File: config.mk
export PLATFORM = ihp-sg13g2
export DESIGN_NAME = corefifo_fwft_prefetch_flat
export DESIGN_NICKNAME = d
export VERILOG_FILES = /design/src/rtl/corefifo_fwft_prefetch_if.sv /design/src/rtl/corefifo_fwft_prefetch.sv /design/src/flat_wrapper.sv
export SDC_FILE = /design/constraint.sdc
export NUM_CORES = 1
export LEC_CHECK = 0
export BUFFER_PORTS_ARGS = -buffer_cell sg13g2_buf_2
export CAP_MARGIN = 25
export CELL_PAD_IN_SITES_DETAIL_PLACEMENT = 1
export CELL_PAD_IN_SITES_GLOBAL_PLACEMENT = 2
export CORE_AREA = 20 20 116 156
export CTS_CLUSTER_DIAMETER = 80
export DETAILED_ROUTE_END_ITERATION = 7
export DIE_AREA = 0 0 136 176
export PLACE_DENSITY = 0.82
export SLEW_MARGIN = 5
export SYNTH_ARGS = -nofsm -noshare
export SYNTH_HDL_FRONTEND = slang
export SYNTH_SLANG_ARGS = --single-unit
File: constraint.sdc
create_clock -name clk -period 1.1 [get_ports clk]
set_clock_uncertainty 0.05 [all_clocks]
set_input_delay 0.055 -clock clk [delete_from_list [all_inputs] [get_ports clk]]
set_output_delay 0.055 -clock clk [all_outputs]
set_load 0.02 [all_outputs]
File: src/rtl/corefifo_fwft_prefetch_if.sv
// Signal bundle between the FWFT prefetch stage, the FIFO controller/RAM and the read-side user.
// The master modport is the prefetch stage itself; the slave modport is its environment.
interface corefifo_fwft_prefetch_if #(
    parameter int RWIDTH   = 10,
    parameter int PF_DEPTH = 4
);
    localparam int CW = $clog2(PF_DEPTH + 1);

    logic              fifo_empty;
    logic              fifo_rd_en;
    logic [RWIDTH-1:0] fifo_dout;
    logic              flush;
    logic              rd_en;
    logic [RWIDTH-1:0] dout;
    logic              empty;
    logic              aempty;
    logic              dvld;
    logic [CW-1:0]     occupancy;
    logic              underflow;

    modport master (
        input  fifo_empty, fifo_dout, flush, rd_en,
        output fifo_rd_en, dout, empty, aempty, dvld, occupancy, underflow
    );

    modport slave (
        output fifo_empty, fifo_dout, flush, rd_en,
        input  fifo_rd_en, dout, empty, aempty, dvld, occupancy, underflow
    );
endinterface

File: src/rtl/corefifo_fwft_prefetch.sv
// First-word-fall-through read stage: reads the FIFO RAM ahead of demand into a small
// prefetch buffer so the head word is always presented, hiding a RAM latency of 1..3 cycles.
module corefifo_fwft_prefetch #(
    parameter int RWIDTH        = 10,
    parameter int RAM_LAT       = 1,
    parameter int PF_DEPTH      = 4,
    parameter int AEMPTY_THRESH = 1
) (
    input  logic                         clk,
    input  logic                         reset_rclk,
    corefifo_fwft_prefetch_if.master     bus
);
    localparam int CW = $clog2(PF_DEPTH + 1);
    localparam int PW = $clog2(PF_DEPTH);

    logic [RWIDTH-1:0] mem [PF_DEPTH];
    logic [PW-1:0]     rd_ptr;
    logic [PW-1:0]     wr_ptr;
    logic [CW-1:0]     occ_q;
    logic [CW-1:0]     inflight_q;
    logic [RAM_LAT-1:0] pipe;
    logic              empty_q;
    logic              aempty_q;
    logic              underflow_q;

    logic              pop;
    logic              ret_wr;
    logic              issue;
    logic [CW:0]       credit;
    logic [CW-1:0]     occ_next;
    logic [CW-1:0]     inflight_next;

    // Credit counts buffered plus in-flight words, so a read is only issued when a slot is
    // guaranteed free on return; this is what makes buffer overflow impossible.
    always_comb begin
        pop           = bus.rd_en & ~empty_q;
        ret_wr        = pipe[RAM_LAT-1];
        credit        = {1'b0, occ_q} + {1'b0, inflight_q} - (CW+1)'(pop);
        issue         = ~bus.fifo_empty & ~bus.flush & (credit < (CW+1)'(PF_DEPTH));
        occ_next      = occ_q + CW'(ret_wr) - CW'(pop);
        inflight_next = inflight_q + CW'(issue) - CW'(ret_wr);
    end

    always_ff @(posedge clk or posedge reset_rclk) begin
        if (reset_rclk) begin
            rd_ptr      <= '0;
            wr_ptr      <= '0;
            occ_q       <= '0;
            inflight_q  <= '0;
            pipe        <= '0;
            empty_q     <= 1'b1;
            aempty_q    <= 1'b1;
            underflow_q <= 1'b0;
            for (int i = 0; i < PF_DEPTH; i++) begin
                mem[i] <= '0;
            end
        end else if (bus.flush) begin
            // Late returns are dropped simply by clearing their valid bits in the return pipe.
            rd_ptr      <= wr_ptr;
            occ_q       <= '0;
            inflight_q  <= '0;
            pipe        <= '0;
            empty_q     <= 1'b1;
            aempty_q    <= 1'b1;
            underflow_q <= 1'b0;
        end else begin
            pipe[0] <= issue;
            for (int i = 1; i < RAM_LAT; i++) begin
                pipe[i] <= pipe[i-1];
            end
            if (ret_wr) begin
                mem[wr_ptr] <= bus.fifo_dout;
                wr_ptr      <= wr_ptr + PW'(1);
            end
            if (pop) begin
                rd_ptr <= rd_ptr + PW'(1);
            end
            occ_q       <= occ_next;
            inflight_q  <= inflight_next;
            empty_q     <= (occ_next == '0);
            aempty_q    <= (occ_next <= CW'(AEMPTY_THRESH));
            underflow_q <= bus.rd_en & empty_q;
        end
    end

    assign bus.fifo_rd_en = issue;
    assign bus.dout       = mem[rd_ptr];
    assign bus.empty      = empty_q;
    assign bus.aempty     = aempty_q;
    assign bus.dvld       = ~empty_q;
    assign bus.occupancy  = occ_q;
    assign bus.underflow  = underflow_q;
endmodule

File: src/flat_wrapper.sv
// flat-port wrapper written by rule: the top's interface ports become plain ports
module corefifo_fwft_prefetch_flat 
#(
    parameter int RWIDTH        = 10,
    parameter int RAM_LAT       = 1,
    parameter int PF_DEPTH      = 4,
    parameter int AEMPTY_THRESH = 1
)
  (clk, reset_rclk, bus_fifo_empty, bus_fifo_dout, bus_flush, bus_rd_en, bus_fifo_rd_en, bus_dout, bus_empty, bus_aempty, bus_dvld, bus_occupancy, bus_underflow);
  corefifo_fwft_prefetch_if #(.RWIDTH(RWIDTH), .PF_DEPTH(PF_DEPTH)) bus_i ();
  input  logic clk;
  input  logic reset_rclk;
  input wire logic [$bits(bus_i.fifo_empty)-1:0] bus_fifo_empty;
  input wire logic [$bits(bus_i.fifo_dout)-1:0] bus_fifo_dout;
  input wire logic [$bits(bus_i.flush)-1:0] bus_flush;
  input wire logic [$bits(bus_i.rd_en)-1:0] bus_rd_en;
  output wire logic [$bits(bus_i.fifo_rd_en)-1:0] bus_fifo_rd_en;
  output wire logic [$bits(bus_i.dout)-1:0] bus_dout;
  output wire logic [$bits(bus_i.empty)-1:0] bus_empty;
  output wire logic [$bits(bus_i.aempty)-1:0] bus_aempty;
  output wire logic [$bits(bus_i.dvld)-1:0] bus_dvld;
  output wire logic [$bits(bus_i.occupancy)-1:0] bus_occupancy;
  output wire logic [$bits(bus_i.underflow)-1:0] bus_underflow;
  assign bus_i.fifo_empty = bus_fifo_empty;
  assign bus_i.fifo_dout = bus_fifo_dout;
  assign bus_i.flush = bus_flush;
  assign bus_i.rd_en = bus_rd_en;
  assign bus_fifo_rd_en = bus_i.fifo_rd_en;
  assign bus_dout = bus_i.dout;
  assign bus_empty = bus_i.empty;
  assign bus_aempty = bus_i.aempty;
  assign bus_dvld = bus_i.dvld;
  assign bus_occupancy = bus_i.occupancy;
  assign bus_underflow = bus_i.underflow;
  corefifo_fwft_prefetch #(.RWIDTH(RWIDTH), .RAM_LAT(RAM_LAT), .PF_DEPTH(PF_DEPTH), .AEMPTY_THRESH(AEMPTY_THRESH)) u_core (.clk(clk), .reset_rclk(reset_rclk), .bus(bus_i));
endmodule
==> results of run 1 <==
-- metrics by stage --
step / total power, mW / setup TNS, ns / util / instance area [um2]
CTS: 7.57 / -0.134 / 0.449 / 5680
detailed placement: 6.69 / -0.0279 / 0.413 / 5220
global placement: 6.64 / 0 / 0.413 / 5220
finish: 7.63 / -0.205 / 0.460 / 5810
floorplan: 5.89 / -0.0291 / - / 4730
global route: 7.98 / -1.32 / 0.460 / 5810
-- worst reg2reg max path, delay by kind of cell (launching register included) --
family / cells / stage delay [ns]
multiplexers: 1 / 0.16
buffers and inverters: 1 / 0.10
AO/OA/AOI/OAI: 1 / 0.10
AND/OR/NAND/NOR: 3 / 0.42
flip-flops: 1 / 0.21
-- area by class of cell --
cell class | instances | area share
clock inverter | 2 | 0.00187
clock buffer | 14 | 0.0287
timing repair buffer | 93 | 0.169
multi-input combinational | 128 | 0.337
sequential | 54 | 0.458
inverter | 6 | 0.00594
-- sequential cells by signal, indices dropped and copies added, names as in the netlist --
signal	count
u_core.bus.aempty	1
u_core.bus.empty	1
u_core.bus.occupancy	3
u_core.bus.underflow	1
u_core.inflight_q	3
u_core.mem	40
u_core.pipe	1
u_core.rd_ptr	2
u_core.wr_ptr	2
-- per-layer routing --
| metal | global-route usage | up-vias | share of wire |
|---|---|---|---|
| Metal1 | - | 958 | - |
| Metal2 | 0.142 | 889 | 0.58 |
| Metal3 | 0.0747 | 21 | 0.41 |
| Metal4 | 0 | 0 | 0.012 |
| Metal5 | 0 | - | 0 |
-- timing repair --
action | 4_1_cts | 5_1_grt
endpoints found under the setup margin | 11 | 40
gates resized for setup | 8 | 13
hold buffers | 11 | 0
hold endpoints to repair | 39 | 0
setup buffers | 10 | 15
pin swaps | 7 | 20
-- logic make-up (layout without fill, tap and decap cells) --
family,Yosys count,in the layout,share of synthesized area
muxes,54,54,0.251
DFF,54,54,0.560
and+or+nand+nor,53,53,0.102
buffers and inverters,16,115,0.0319
AOI/OAI and AO/OA,12,12,0.0277
xor gates and xnor gates,9,9,0.0277
-- power by group --
part	internal, mW	switching, mW
logic	1.50	1.05
clock network	0.358	0.423
registers	3.90	0.402
total	5.75	1.88
-- worst max path at each step --
stage,startpoint,to,slack [ns],cells after the start
final,u_core.inflight_q[2],bus_fifo_rd_en,-0.07,5
after global routing,u_core.inflight_q[2],bus_fifo_rd_en,-0.18,5
after CTS,u_core.inflight_q[2],bus_fifo_rd_en,-0.05,5
after detailed placement,u_core.bus.occupancy[0],u_core.inflight_q[1],-0.03,6
after global placement,u_core.bus.occupancy[0],u_core.inflight_q[1],0.02,6
after floorplan,u_core.bus.empty,u_core.inflight_q[0],-0.03,5
-- layout by cell type, fill, tap and decap left out, types with 4 or more instances in the layout --
| cell type | netlist | routed |
|---|---|---|
| buf_1 | 2 | 37 |
| buf_2 | 4 | 39 |
| buf_4 | 3 | 14 |
| buf_8 | 1 | 6 |
| dfrbpq_1 | 54 | 46 |
| dfrbpq_2 | 0 | 8 |
| dlygate4sd3_1 | 0 | 11 |
| inv_1 | 6 | 7 |
| mux2_1 | 42 | 42 |
| mux4_1 | 10 | 10 |
| nand2_1 | 7 | 7 |
| nand4_1 | 5 | 5 |
| nor2_1 | 14 | 13 |
| o21ai_1 | 6 | 6 |
| or2_1 | 4 | 4 |
| xnor2_1 | 7 | 7 |
==> reports/results.md, run 1 <==
| Item | Value | Unit |
| --- | --- | --- |
| Initial antenna violation count | 0 | - |
| Final Setup Violations | 12 | - |
| Number of non-filler instances in the completed layout | 297 | - |
| Well-tap cell count | 0 | - |
| Run status | complete, but fails checks | - |
| Buffer levels on the longest clock path | 2 | - |
| Area share of the leading cell type in the synthesized netlist | 0.560 | - |
| Layout fillers | 802 | - |
| Gr usage total | 0.0524 | - |
| Placement Rows | 35 | - |
| Gate count after technology mapping | 198 | - |
| Worst setup timing slack at the placement stage | -0.0279 | ns |
| WL Metal2 | 5230 | um |
| Pre-antenna DRT Iters | 4 | - |
| Path type of the worst setup path | reg -> out | - |
| Post-Synthesis Net Count | 213 | - |
| Most repeated cell in the gate-level netlist after synthesis | dfrbpq_1 | - |
| Die Area | 23900 | um2 |
| Worst-case hold slack | 0.0268 | ns |
| Number of hold-slack violations in the final timing report | 0 | - |
| PortBufs | 32 | - |
| Relative slew slack | 0.912 | - |
| H-tree levels | 3 | - |
| Reg-to-reg critical path startpoint | u_core.inflight_q[2] | - |
| Highest ir drop seen on vdd | 20100 | uV |
| Final Critical Period | 1.17 | ns |
| Synthesis Warnings | 1 | - |
| Routed wire length on Metal3 | 3690 | um |
| Clock latency reported for the late side of the worst-skew pair | 0.23 | ns |
| Buffers and inverters on the worst path | 1 | - |
| DRC violations left | 0 | - |
| Vias in the first global route | 2003 | - |
| Effective utilization at floorplan | 0.374 | - |
| Vias per cell | 6.29 | - |
| TritonCTS clock tree | built | - |
| Largest net degree at the start of global routing | 9 | - |
| Data arrival time of the worst path | 1.06 | ns |
| Ratio of final minimum period to clock period | 1.06 | - |
| Top Family by Delay on Critical Path | simple AND/OR/NAND/NOR gates | - |
| Maximum operating frequency | 857 | MHz |
| Sequential cell area in the final layout | 2660 | um2 |
| Maximum net fanout on the critical path | 5 | - |
| Flop and latch count out of synthesis | 54 | - |
| Type of the worst min-delay path | in -> async | - |
| Horizontal extent of the die | 136 | um |
| Most used flip-flop cell after synthesis | dfrbpq_1 | - |
| Biggest area contributors in the synthesized netlist | dfrbpq_1, mux2_1, mux4_1 | - |
| Number of unique standard cell types used by synthesis | 30 | - |
| Detailed Route WL | 9030 | um |
| Max Cap Violations | 0 | - |
| Transition time at the pin with the least slew margin | 0.220 | ns |
| Post-route ant nets | 0 | - |
| Cell Pwr Density | 1310 | nW/um2 |
| Required time worst endpoint | 1.00 | ns |
| Number of max-fanout violations in the final report | 0 | - |
| Delay of the slowest critical-path stage | 0.21 | ns |
| Clock-pin slew on the worst setup and hold paths | 0.06 | ns |
| Clock Sink Count | 54 | - |
| Metal4 wire length | 106 | um |
| Smallest setup slack after layout | -0.0669 | ns |
| Mean routed wirelength per cell | 30.4 | um |
| Critical Path Sink Type | output pin | - |
| DPL Wire Length | 6460 | um |
| Synth cell count leaders | dfrbpq_1, mux2_1, nor2_1, mux4_1 | - |
| Slack of the worst reg-to-reg path | -0.07 | ns |
| Initial detailed-routing violation count | 81 | - |
| Library cell contributing the largest single delay on the critical path | dfrbpq_2 | - |
| Kind of launch point of the worst setup path | flop | - |
| Via Count | 1868 | - |
| Overall overflow remaining after global route | 0 | - |
| Synth-to-layout area growth | 23.0 | % |
| Cell leakage power | 441 | nW |
| Wire length of the first global-routing pass | 13800 | um |
| Nets | 307 | - |
| Worst flop-to-flop path endpoint | u_core.inflight_q[0] | - |
| Post-Synthesis Cell Area | 4720 | um2 |
| Core outline area | 12600 | um2 |
| Total area of multi-input combinational cells | 1960 | um2 |
| Setup repair after global routing missed its margin | true | - |
| Depth of the worst register-to-register path | 6 | - |
| Dominant cell type by area after synthesis | dfrbpq_1 | - |
| Sequence of cells on the critical path | o21ai_1 -> and3_1 -> nand4_1 -> nor2_2 -> buf_8 | - |
| Routability-driven placement congestion ratio | 0.477 | - |
| Buffer cell driving the clock tree root | buf_4 | - |
| Total clock buffers created by CTS | 9 | - |
| Total placed cells including tap cells | 253 | - |
| Number of max-slew violations in the final report | 0 | - |
| Mean cell area of the mapped netlist | 23.8 | um2 |
| Portion of the post-synthesis area used by sequential elements | 0.560 | - |
| Violations in the final reports | setup timing | - |
| # IOs | 33 | - |
| Fraction of layout instances using a drive strength above 1 | 0.263 | - |
| Number of diodes added for antenna fixing | 0 | - |
| Height of the die | 176 | um |
(Power assumes the default switching activity.)
==> run 2, diff against run 1 <==
==> constraint.sdc (replaced) <==
create_clock -name clk -period 1.1 [get_ports clk]
set_clock_uncertainty 0.05 [all_clocks]
set_input_delay 0.11 -clock clk [delete_from_list [all_inputs] [get_ports clk]]
set_output_delay 0.11 -clock clk [all_outputs]
set_load 0.02 [all_outputs]
==> run 2 against run 1 <==
  * The run still ends with setup timing unresolved
  * Sequential share of layout area increased by 0.71 points
  * Cell count decreased by 3.4%
  * Setup slack lost 0.15 ns
  * Register-to-register slack worse by 0.08 ns
  * Maximum frequency shrank 11%
  * Count of clock-buffer cells in the layout stayed put
  * Combinational power is 5% higher
  * Power up 2.0%
  * Critical path depth did not move
  * Critical path type unchanged
  * Critical endpoint unchanged
  * Largest power group unchanged
==> reports/results.md, run 2 (synthesis gave the netlist of run 1 again) <==
| Item | Value | Unit | Delta |
| --- | --- | --- | --- |
| Max Cap Violations | 0 | - | unchanged |
| Gr usage total | 0.0546 | - | was 0.0524 |
| Maximum net fanout on the critical path | 2 | - | was 5 |
| Number of hold-slack violations in the final timing report | 0 | - | unchanged |
| Reg with most FFs | u_core.mem | - | unchanged |
| DRC violations left | 0 | - | unchanged |
| Wire length of the first global-routing pass | 14300 | um | was 13800 um |
| Number of diodes added for antenna fixing | 0 | - | unchanged |
| Clock latency reported for the late side of the worst-skew pair | 0.24 | ns | was 0.23 ns |
| Effective utilization at floorplan | 0.374 | - | unchanged |
| Maximum operating frequency | 762 | MHz | was 857 MHz |
| Clock Sink Count | 54 | - | unchanged |
| Kind of launch point of the worst setup path | flop | - | unchanged |
| Routed wire length on Metal3 | 3580 | um | was 3690 um |
| Transition time at the pin with the least slew margin | 0.251 | ns | was 0.220 ns |
| Layout fillers | 801 | - | was 802 |
| Smallest setup slack after layout | -0.213 | ns | was -0.0669 ns |
| Die Area | 23900 | um2 | unchanged |
| Number of max-fanout violations in the final report | 0 | - | unchanged |
| Total placed cells including tap cells | 257 | - | was 253 |
| Synth-to-layout area growth | 21.1 | % | was 23.0% |
| TritonCTS clock tree | built | - | unchanged |
| Horizontal extent of the die | 136 | um | unchanged |
| Sequential cell area in the final layout | 2660 | um2 | about the same |
| Final Setup Violations | 5 | - | was 12 |
| Setup TNS Final | -0.572 | ns | was -0.205 ns |
| Placement Rows | 35 | - | unchanged |
| DPL Wire Length | 6580 | um | was 6460 um |
| Setup repair after global routing missed its margin | true | - | unchanged |
| Mean routed wirelength per cell | 31.8 | um | was 30.4 um |
| Critical Path Sink Type | output pin | - | unchanged |
| Data arrival time of the worst path | 1.15 | ns | was 1.06 ns |
| Vias per cell | 6.40 | - | was 6.29 |
| Well-tap cell count | 0 | - | unchanged |
| Summed area of non-filler cells in the final layout | 5720 | um2 | was 5810 um2 |
| Relative slew slack | 0.900 | - | was 0.912 |
| Metal4 wire length | 203 | um | was 106 um |
| Total clock buffers created by CTS | 9 | - | unchanged |
| Pre-antenna DRT Iters | 4 | - | unchanged |
| Highest ir drop seen on vdd | 8990 | uV | was 20100 uV |
| Height of the die | 176 | um | unchanged |
| WL Metal2 | 5340 | um | was 5230 um |
| Via Count | 1838 | - | was 1868 |
| Run status | complete, but fails checks | - | unchanged |
| Ratio of final minimum period to clock period | 1.19 | - | was 1.06 |
| Buffer levels on the longest clock path | 2 | - | unchanged |
| PortBufs | 32 | - | unchanged |
| H-tree levels | 3 | - | unchanged |
| Overall overflow remaining after global route | 0 | - | unchanged |
| Max reg flops | 40 | - | unchanged |
| Initial antenna violation count | 0 | - | unchanged |
| Routability-driven placement congestion ratio | 0.483 | - | was 0.477 |
| # IOs | 33 | - | unchanged |
| Buffer cell driving the clock tree root | buf_4 | - | unchanged |
| Fraction of layout instances using a drive strength above 1 | 0.268 | - | was 0.263 |
| Required time worst endpoint | 0.94 | ns | was 1.00 ns |
| Commonest cells after routing, fill and taps aside | dfrbpq_1, mux2_1, buf_1, buf_2, buf_4 | - | was dfrbpq_1, mux2_1, buf_2 |
| Post-DP Area | 5260 | um2 | was 5220 um2 |
| Vias in the first global route | 1983 | - | was 2003 |
| Leading cell type in the layout, fill and taps excluded | dfrbpq_1 | - | unchanged |
| Total area of multi-input combinational cells | 1950 | um2 | was 1960 um2 |
| Number of non-filler instances in the completed layout | 287 | - | was 297 |
| Largest net degree at the start of global routing | 9 | - | unchanged |
| Core outline area | 12600 | um2 | unchanged |
| Detailed Route WL | 9130 | um | was 9030 um |
| Post-route ant nets | 0 | - | unchanged |
| Path type of the worst setup path | reg -> out | - | unchanged |
| Clock-pin slew on the worst setup and hold paths | 0.06 | ns | about the same |
| Type of the worst min-delay path | in -> reg | - | was in -> async |
| Cell leakage power | 450 | nW | was 441 nW |
| Initial detailed-routing violation count | 95 | - | was 81 |
| Violations in the final reports | setup timing | - | unchanged |
| Nets | 297 | - | was 307 |
| Cell Pwr Density | 1360 | nW/um2 | was 1310 nW/um2 |
| Final Critical Period | 1.31 | ns | was 1.17 ns |
| Number of max-slew violations in the final report | 0 | - | unchanged |
run 2: power breakdown:
group          total [mW]  switching, mW  internal, mW
Clock               0.795          0.436         0.359
Combinational        2.69           1.09          1.60
Sequential           4.29          0.403          3.89
run 2: path summary, 6_finish.rpt:
path / from / endpoint / slack, ns / depth (start not counted)
worst max register to register: u_core.inflight_q[0] / u_core.inflight_q[0] / -0.15 / 6
worst min register to register: u_core.mem[18] / u_core.mem[18] / 0.27 / 1
max in group asynchronous: reset_rclk / u_core.mem[17] / 0.60 / 3
worst max-delay path: u_core.inflight_q[0] / bus_fifo_rd_en / -0.21 / 5
worst min-delay path: bus_fifo_dout[0] / u_core.mem[10] / 0.03 / 2
min in group asynchronous: reset_rclk / u_core.mem[19] / 0.10 / 2
run 2: cell type report:
class | count | area share
multi-input combinational | 128 | 0.341
clock inverter | 2 | 0.00190
sequential | 54 | 0.465
inverter | 6 | 0.00603
clock buffer | 14 | 0.0292
timing repair buffer | 83 | 0.157
run 2: worst max-delay path, cell delays in order, from the launching register on:
cell and delay (ns):
dfrbpq_2 0.20, or2_1 0.13, o21ai_1 0.18, nand4_1 0.17, nor2_2 0.12, buf_8 0.10
run 2: what timing repair did:
item	CTS	global route
setup buffers	12	3
pin swaps	9	5
setup endpoints to repair	20	28
gates resized for setup	13	11
endpoints found under the hold margin	1	0
gates cloned	0	0
hold buffers	1	0
run 2: stage by stage:
step	worst slack [ns]	total power [mW]	utilization	hold slack, ns
floorplan	-0.0291	5.89	-	0.122
global placement	-0.0244	6.65	0.416	0.246
detailed placement	-0.0199	6.70	0.416	0.242
CTS	-0.139	7.64	0.444	0.0202
global route	-0.295	8.15	0.452	0.00329
finish	-0.213	7.78	0.452	0.0335
run 2: per-layer routing:
layer / vias to the layer above / part of all wire / track usage
Metal1: 937 / - / -
Metal2: 872 / 0.59 / 0.146
Metal3: 29 / 0.39 / 0.0787
Metal4: 0 / 0.022 / 0.000193
Metal5: - / 0 / 0
==> run 3, diff against run 2 <==
--- a/config.mk
+++ b/config.mk
@@ -5,15 +5,16 @@
 export SDC_FILE = /design/constraint.sdc
 export NUM_CORES = 1
 export LEC_CHECK = 0
-export BUFFER_PORTS_ARGS = -buffer_cell sg13g2_buf_2
 export CAP_MARGIN = 25
-export CELL_PAD_IN_SITES_DETAIL_PLACEMENT = 1
+export CELL_PAD_IN_SITES_DETAIL_PLACEMENT = 2
 export CELL_PAD_IN_SITES_GLOBAL_PLACEMENT = 2
-export CORE_AREA = 20 20 116 156
+export CORE_AREA = 20 20 112 151
 export CTS_CLUSTER_DIAMETER = 80
 export DETAILED_ROUTE_END_ITERATION = 7
-export DIE_AREA = 0 0 136 176
-export PLACE_DENSITY = 0.82
+export DIE_AREA = 0 0 132 171
+export DONT_BUFFER_PORTS = 1
+export PLACE_DENSITY = 0.83
+export SETUP_SLACK_MARGIN = 0.4
 export SLEW_MARGIN = 5
 export SYNTH_ARGS = -nofsm -noshare
 export SYNTH_HDL_FRONTEND = slang
==> run 3 against run 2 <==
  * The flow still finishes with violations (setup timing)
  * Sequential power up 1%
  * Power up 0.32%
  * Die area down 5.7%
  * Combinational power down 3%
  * Core utilization up 5.1 points
  * Count of clock-buffer cells in the layout unchanged
  * Cell count down 5.2%
  * Global-route usage up 0.89 points
  * Clock power up 4.7%
  * Maximum frequency down 0.35%
  * Hold slack better by 0.030 ns
  * Sequential share of layout area down 0.33 points
==> reports/results.md, run 3 (synthesis gave the netlist of run 1 again) <==
| Item | Value | Unit | Delta |
| --- | --- | --- | --- |
| Max Cap Violations | 0 | - | unchanged |
| Sw Ratio | 0.264 | - | was 0.248 |
| Combinational share of power | 0.336 | - | was 0.346 |
| Height of the die | 171 | um | was 176 um |
| Leading cell type in the layout, fill and taps excluded | dfrbpq_1 | - | unchanged |
| Vias per cell | 6.83 | - | was 6.40 |
| H-tree levels | 3 | - | unchanged |
| Portion of total power attributed to the clock network | 0.107 | - | was 0.102 |
| Pre-antenna DRT Iters | 4 | - | unchanged |
| DRC violations left | 0 | - | unchanged |
| Critical Path Sink Type | flop | - | was output pin |
| Buffer levels on the longest clock path | 2 | - | unchanged |
| Violations in the final reports | setup timing | - | unchanged |
| Initial antenna violation count | 0 | - | unchanged |
| Initial detailed-routing violation count | 95 | - | unchanged |
| Largest net degree at the start of global routing | 15 | - | was 9 |
| Cell leakage power | 391 | nW | was 450 nW |
| Setup repair after global routing missed its margin | true | - | unchanged |
| Smallest setup slack after layout | -0.217 | ns | was -0.213 ns |
| Well-tap cell count | 0 | - | unchanged |
| Via Count | 1859 | - | was 1838 |
| Horizontal extent of the die | 132 | um | was 136 um |
| Synth-to-layout area growth | 22.0 | % | was 21.1% |
| Placement Rows | 33 | - | was 35 |
| Clock Sink Count | 54 | - | unchanged |
| Number of diodes added for antenna fixing | 0 | - | unchanged |
| Effective utilization at floorplan | 0.413 | - | was 0.374 |
| Psw | 2.06 | mW | was 1.93 mW |
| Total clock buffers created by CTS | 9 | - | unchanged |
| Total area of multi-input combinational cells | 1990 | um2 | was 1950 um2 |
| Core outline area | 11400 | um2 | was 12600 um2 |
| Routability-driven placement congestion ratio | 0.489 | - | was 0.483 |
| Sequential fraction of design power | 0.557 | - | was 0.552 |
| Worst setup timing slack at the placement stage | -0.0383 | ns | was -0.0199 ns |
| Ratio of final minimum period to clock period | 1.20 | - | was 1.19 |
| Final Setup Violations | 34 | - | was 5 |
| Relative slew slack | 0.909 | - | was 0.900 |
| Vias in the first global route | 1963 | - | was 1983 |
| Detailed Route WL | 10500 | um | was 9130 um |
| Fraction of layout instances using a drive strength above 1 | 0.246 | - | was 0.268 |
| Clock-pin slew on the worst setup and hold paths | 0.06 | ns | about the same |
| PortBufs | 0 | - | was 32 |
| Metal4 wire length | 247 | um | was 203 um |
| Highest ir drop seen on vdd | 9760 | uV | was 8990 uV |
| # IOs | 33 | - | unchanged |
| Number of max-slew violations in the final report | 0 | - | unchanged |
| Maximum net fanout on the critical path | 4 | - | was 2 |
| Die Area | 22600 | um2 | was 23900 um2 |
| Number of max-fanout violations in the final report | 0 | - | unchanged |
| Overall overflow remaining after global route | 0 | - | unchanged |
| Sequential cell area in the final layout | 2660 | um2 | about the same |
| Mean routed wirelength per cell | 38.6 | um | was 31.8 um |
| Required time worst endpoint | 1.18 | ns | was 0.94 ns |
| Final Core Density | 0.504 | - | was 0.452 |
| Reg with most FFs | u_core.mem | - | unchanged |
| Kind of launch point of the worst setup path | flop | - | unchanged |
| Clock latency reported for the late side of the worst-skew pair | 0.25 | ns | was 0.24 ns |
| Buffer cell driving the clock tree root | buf_4 | - | unchanged |
| Number of hold-slack violations in the final timing report | 0 | - | unchanged |
| Wire length of the first global-routing pass | 15200 | um | was 14300 um |
| Commonest cells after routing, fill and taps aside | dfrbpq_1, mux2_1, buf_1 | - | was dfrbpq_1, mux2_1, buf_1, buf_2, buf_4 |
| Data arrival time of the worst path | 1.40 | ns | was 1.15 ns |
| Transition time at the pin with the least slew margin | 0.229 | ns | was 0.251 ns |
| Routed wire length on Metal3 | 3780 | um | was 3580 um |
| Type of the worst min-delay path | in -> reg | - | unchanged |
| DPL Wire Length | 6540 | um | was 6580 um |
| Cell Pwr Density | 1350 | nW/um2 | was 1360 nW/um2 |
| Max reg flops | 40 | - | unchanged |
| Path type of the worst setup path | reg -> reg | - | was reg -> out |
| Run status | complete, but fails checks | - | unchanged |
| Layout fillers | 665 | - | was 801 |
| Post-route ant nets | 0 | - | unchanged |
| Maximum operating frequency | 759 | MHz | was 762 MHz |
| Gr usage total | 0.0635 | - | was 0.0546 |
| Nets | 282 | - | was 297 |
| Final Critical Period | 1.32 | ns | was 1.31 ns |
| WL Metal2 | 6490 | um | was 5340 um |
| TritonCTS clock tree | built | - | unchanged |
| Internal cell power | 5.75 | mW | was 5.85 mW |
## run 3: final cells by class
cell class / instances / area share
clock buffer: 14 / 0.0290
multi-input combinational: 128 / 0.345
inverter: 6 / 0.00724
sequential: 54 / 0.462
clock inverter: 2 / 0.00189
timing repair buffer: 68 / 0.155
## run 3: what timing repair did
item	CTS	global route
pin swaps	13	14
gates resized for setup	29	19
setup buffers	14	5
setup endpoints to repair	68	72
endpoints found under the hold margin	54	0
hold buffers	13	0
## run 3: power by group through the flow
stage	Sequential (mW)	Combinational (mW)	Clock, mW
3_3_place_gp	4.33	2.03	0
5_1_grt	4.42	2.80	0.919
2_1_floorplan	4.22	1.80	0
3_5_place_dp	4.36	2.08	0
4_1_cts	4.31	2.45	0.830
6_report	4.35	2.62	0.832
## run 3: stage by stage
stage	instances	power (mW)	TNS [ns]	cell area (um2)	hold WS, ns
2_1_floorplan	198	6.02	-0.0266	4870	0.122
3_3_place_gp	222	6.36	0	4960	0.122
3_5_place_dp	222	6.44	-0.0383	4960	0.127
4_1_cts	265	7.59	-3.62	5610	0.0600
5_1_grt	272	8.14	-4.13	5760	0.0597
6_report	272	7.81	-2.24	5760	0.0640
## run 3: worst paths after layout
check | start | end | slack, ns | cells after the start
hold / removal | bus_fifo_empty | u_core.inflight_q[1] | 0.06 | 4
min in group asynchronous | reset_rclk | u_core.mem[14] | 0.14 | 2
setup reg to reg | u_core.inflight_q[2] | u_core.inflight_q[0] | -0.22 | 9
hold reg to reg | u_core.mem[17] | u_core.mem[17] | 0.27 | 1
setup / recovery | u_core.inflight_q[2] | u_core.inflight_q[0] | -0.22 | 9
max in group asynchronous | reset_rclk | u_core.mem[6] | 0.63 | 2
## run 3: routing by layer
layer / global-route usage / part of all wire
Metal5: 0 / 0
Metal4: 0 / 0.023
Metal3: 0.0815 / 0.36
Metal2: 0.187 / 0.62
## run 3: worst max-delay path, stage by stage, from the launching register on
cell	delay, ns
dfrbpq_2	0.21
o21ai_1	0.11
and3_1	0.15
nand4_1	0.16
nor2_2	0.10
buf_1	0.08
buf_1	0.06
buf_1	0.06
buf_1	0.07
mux2_1	0.16
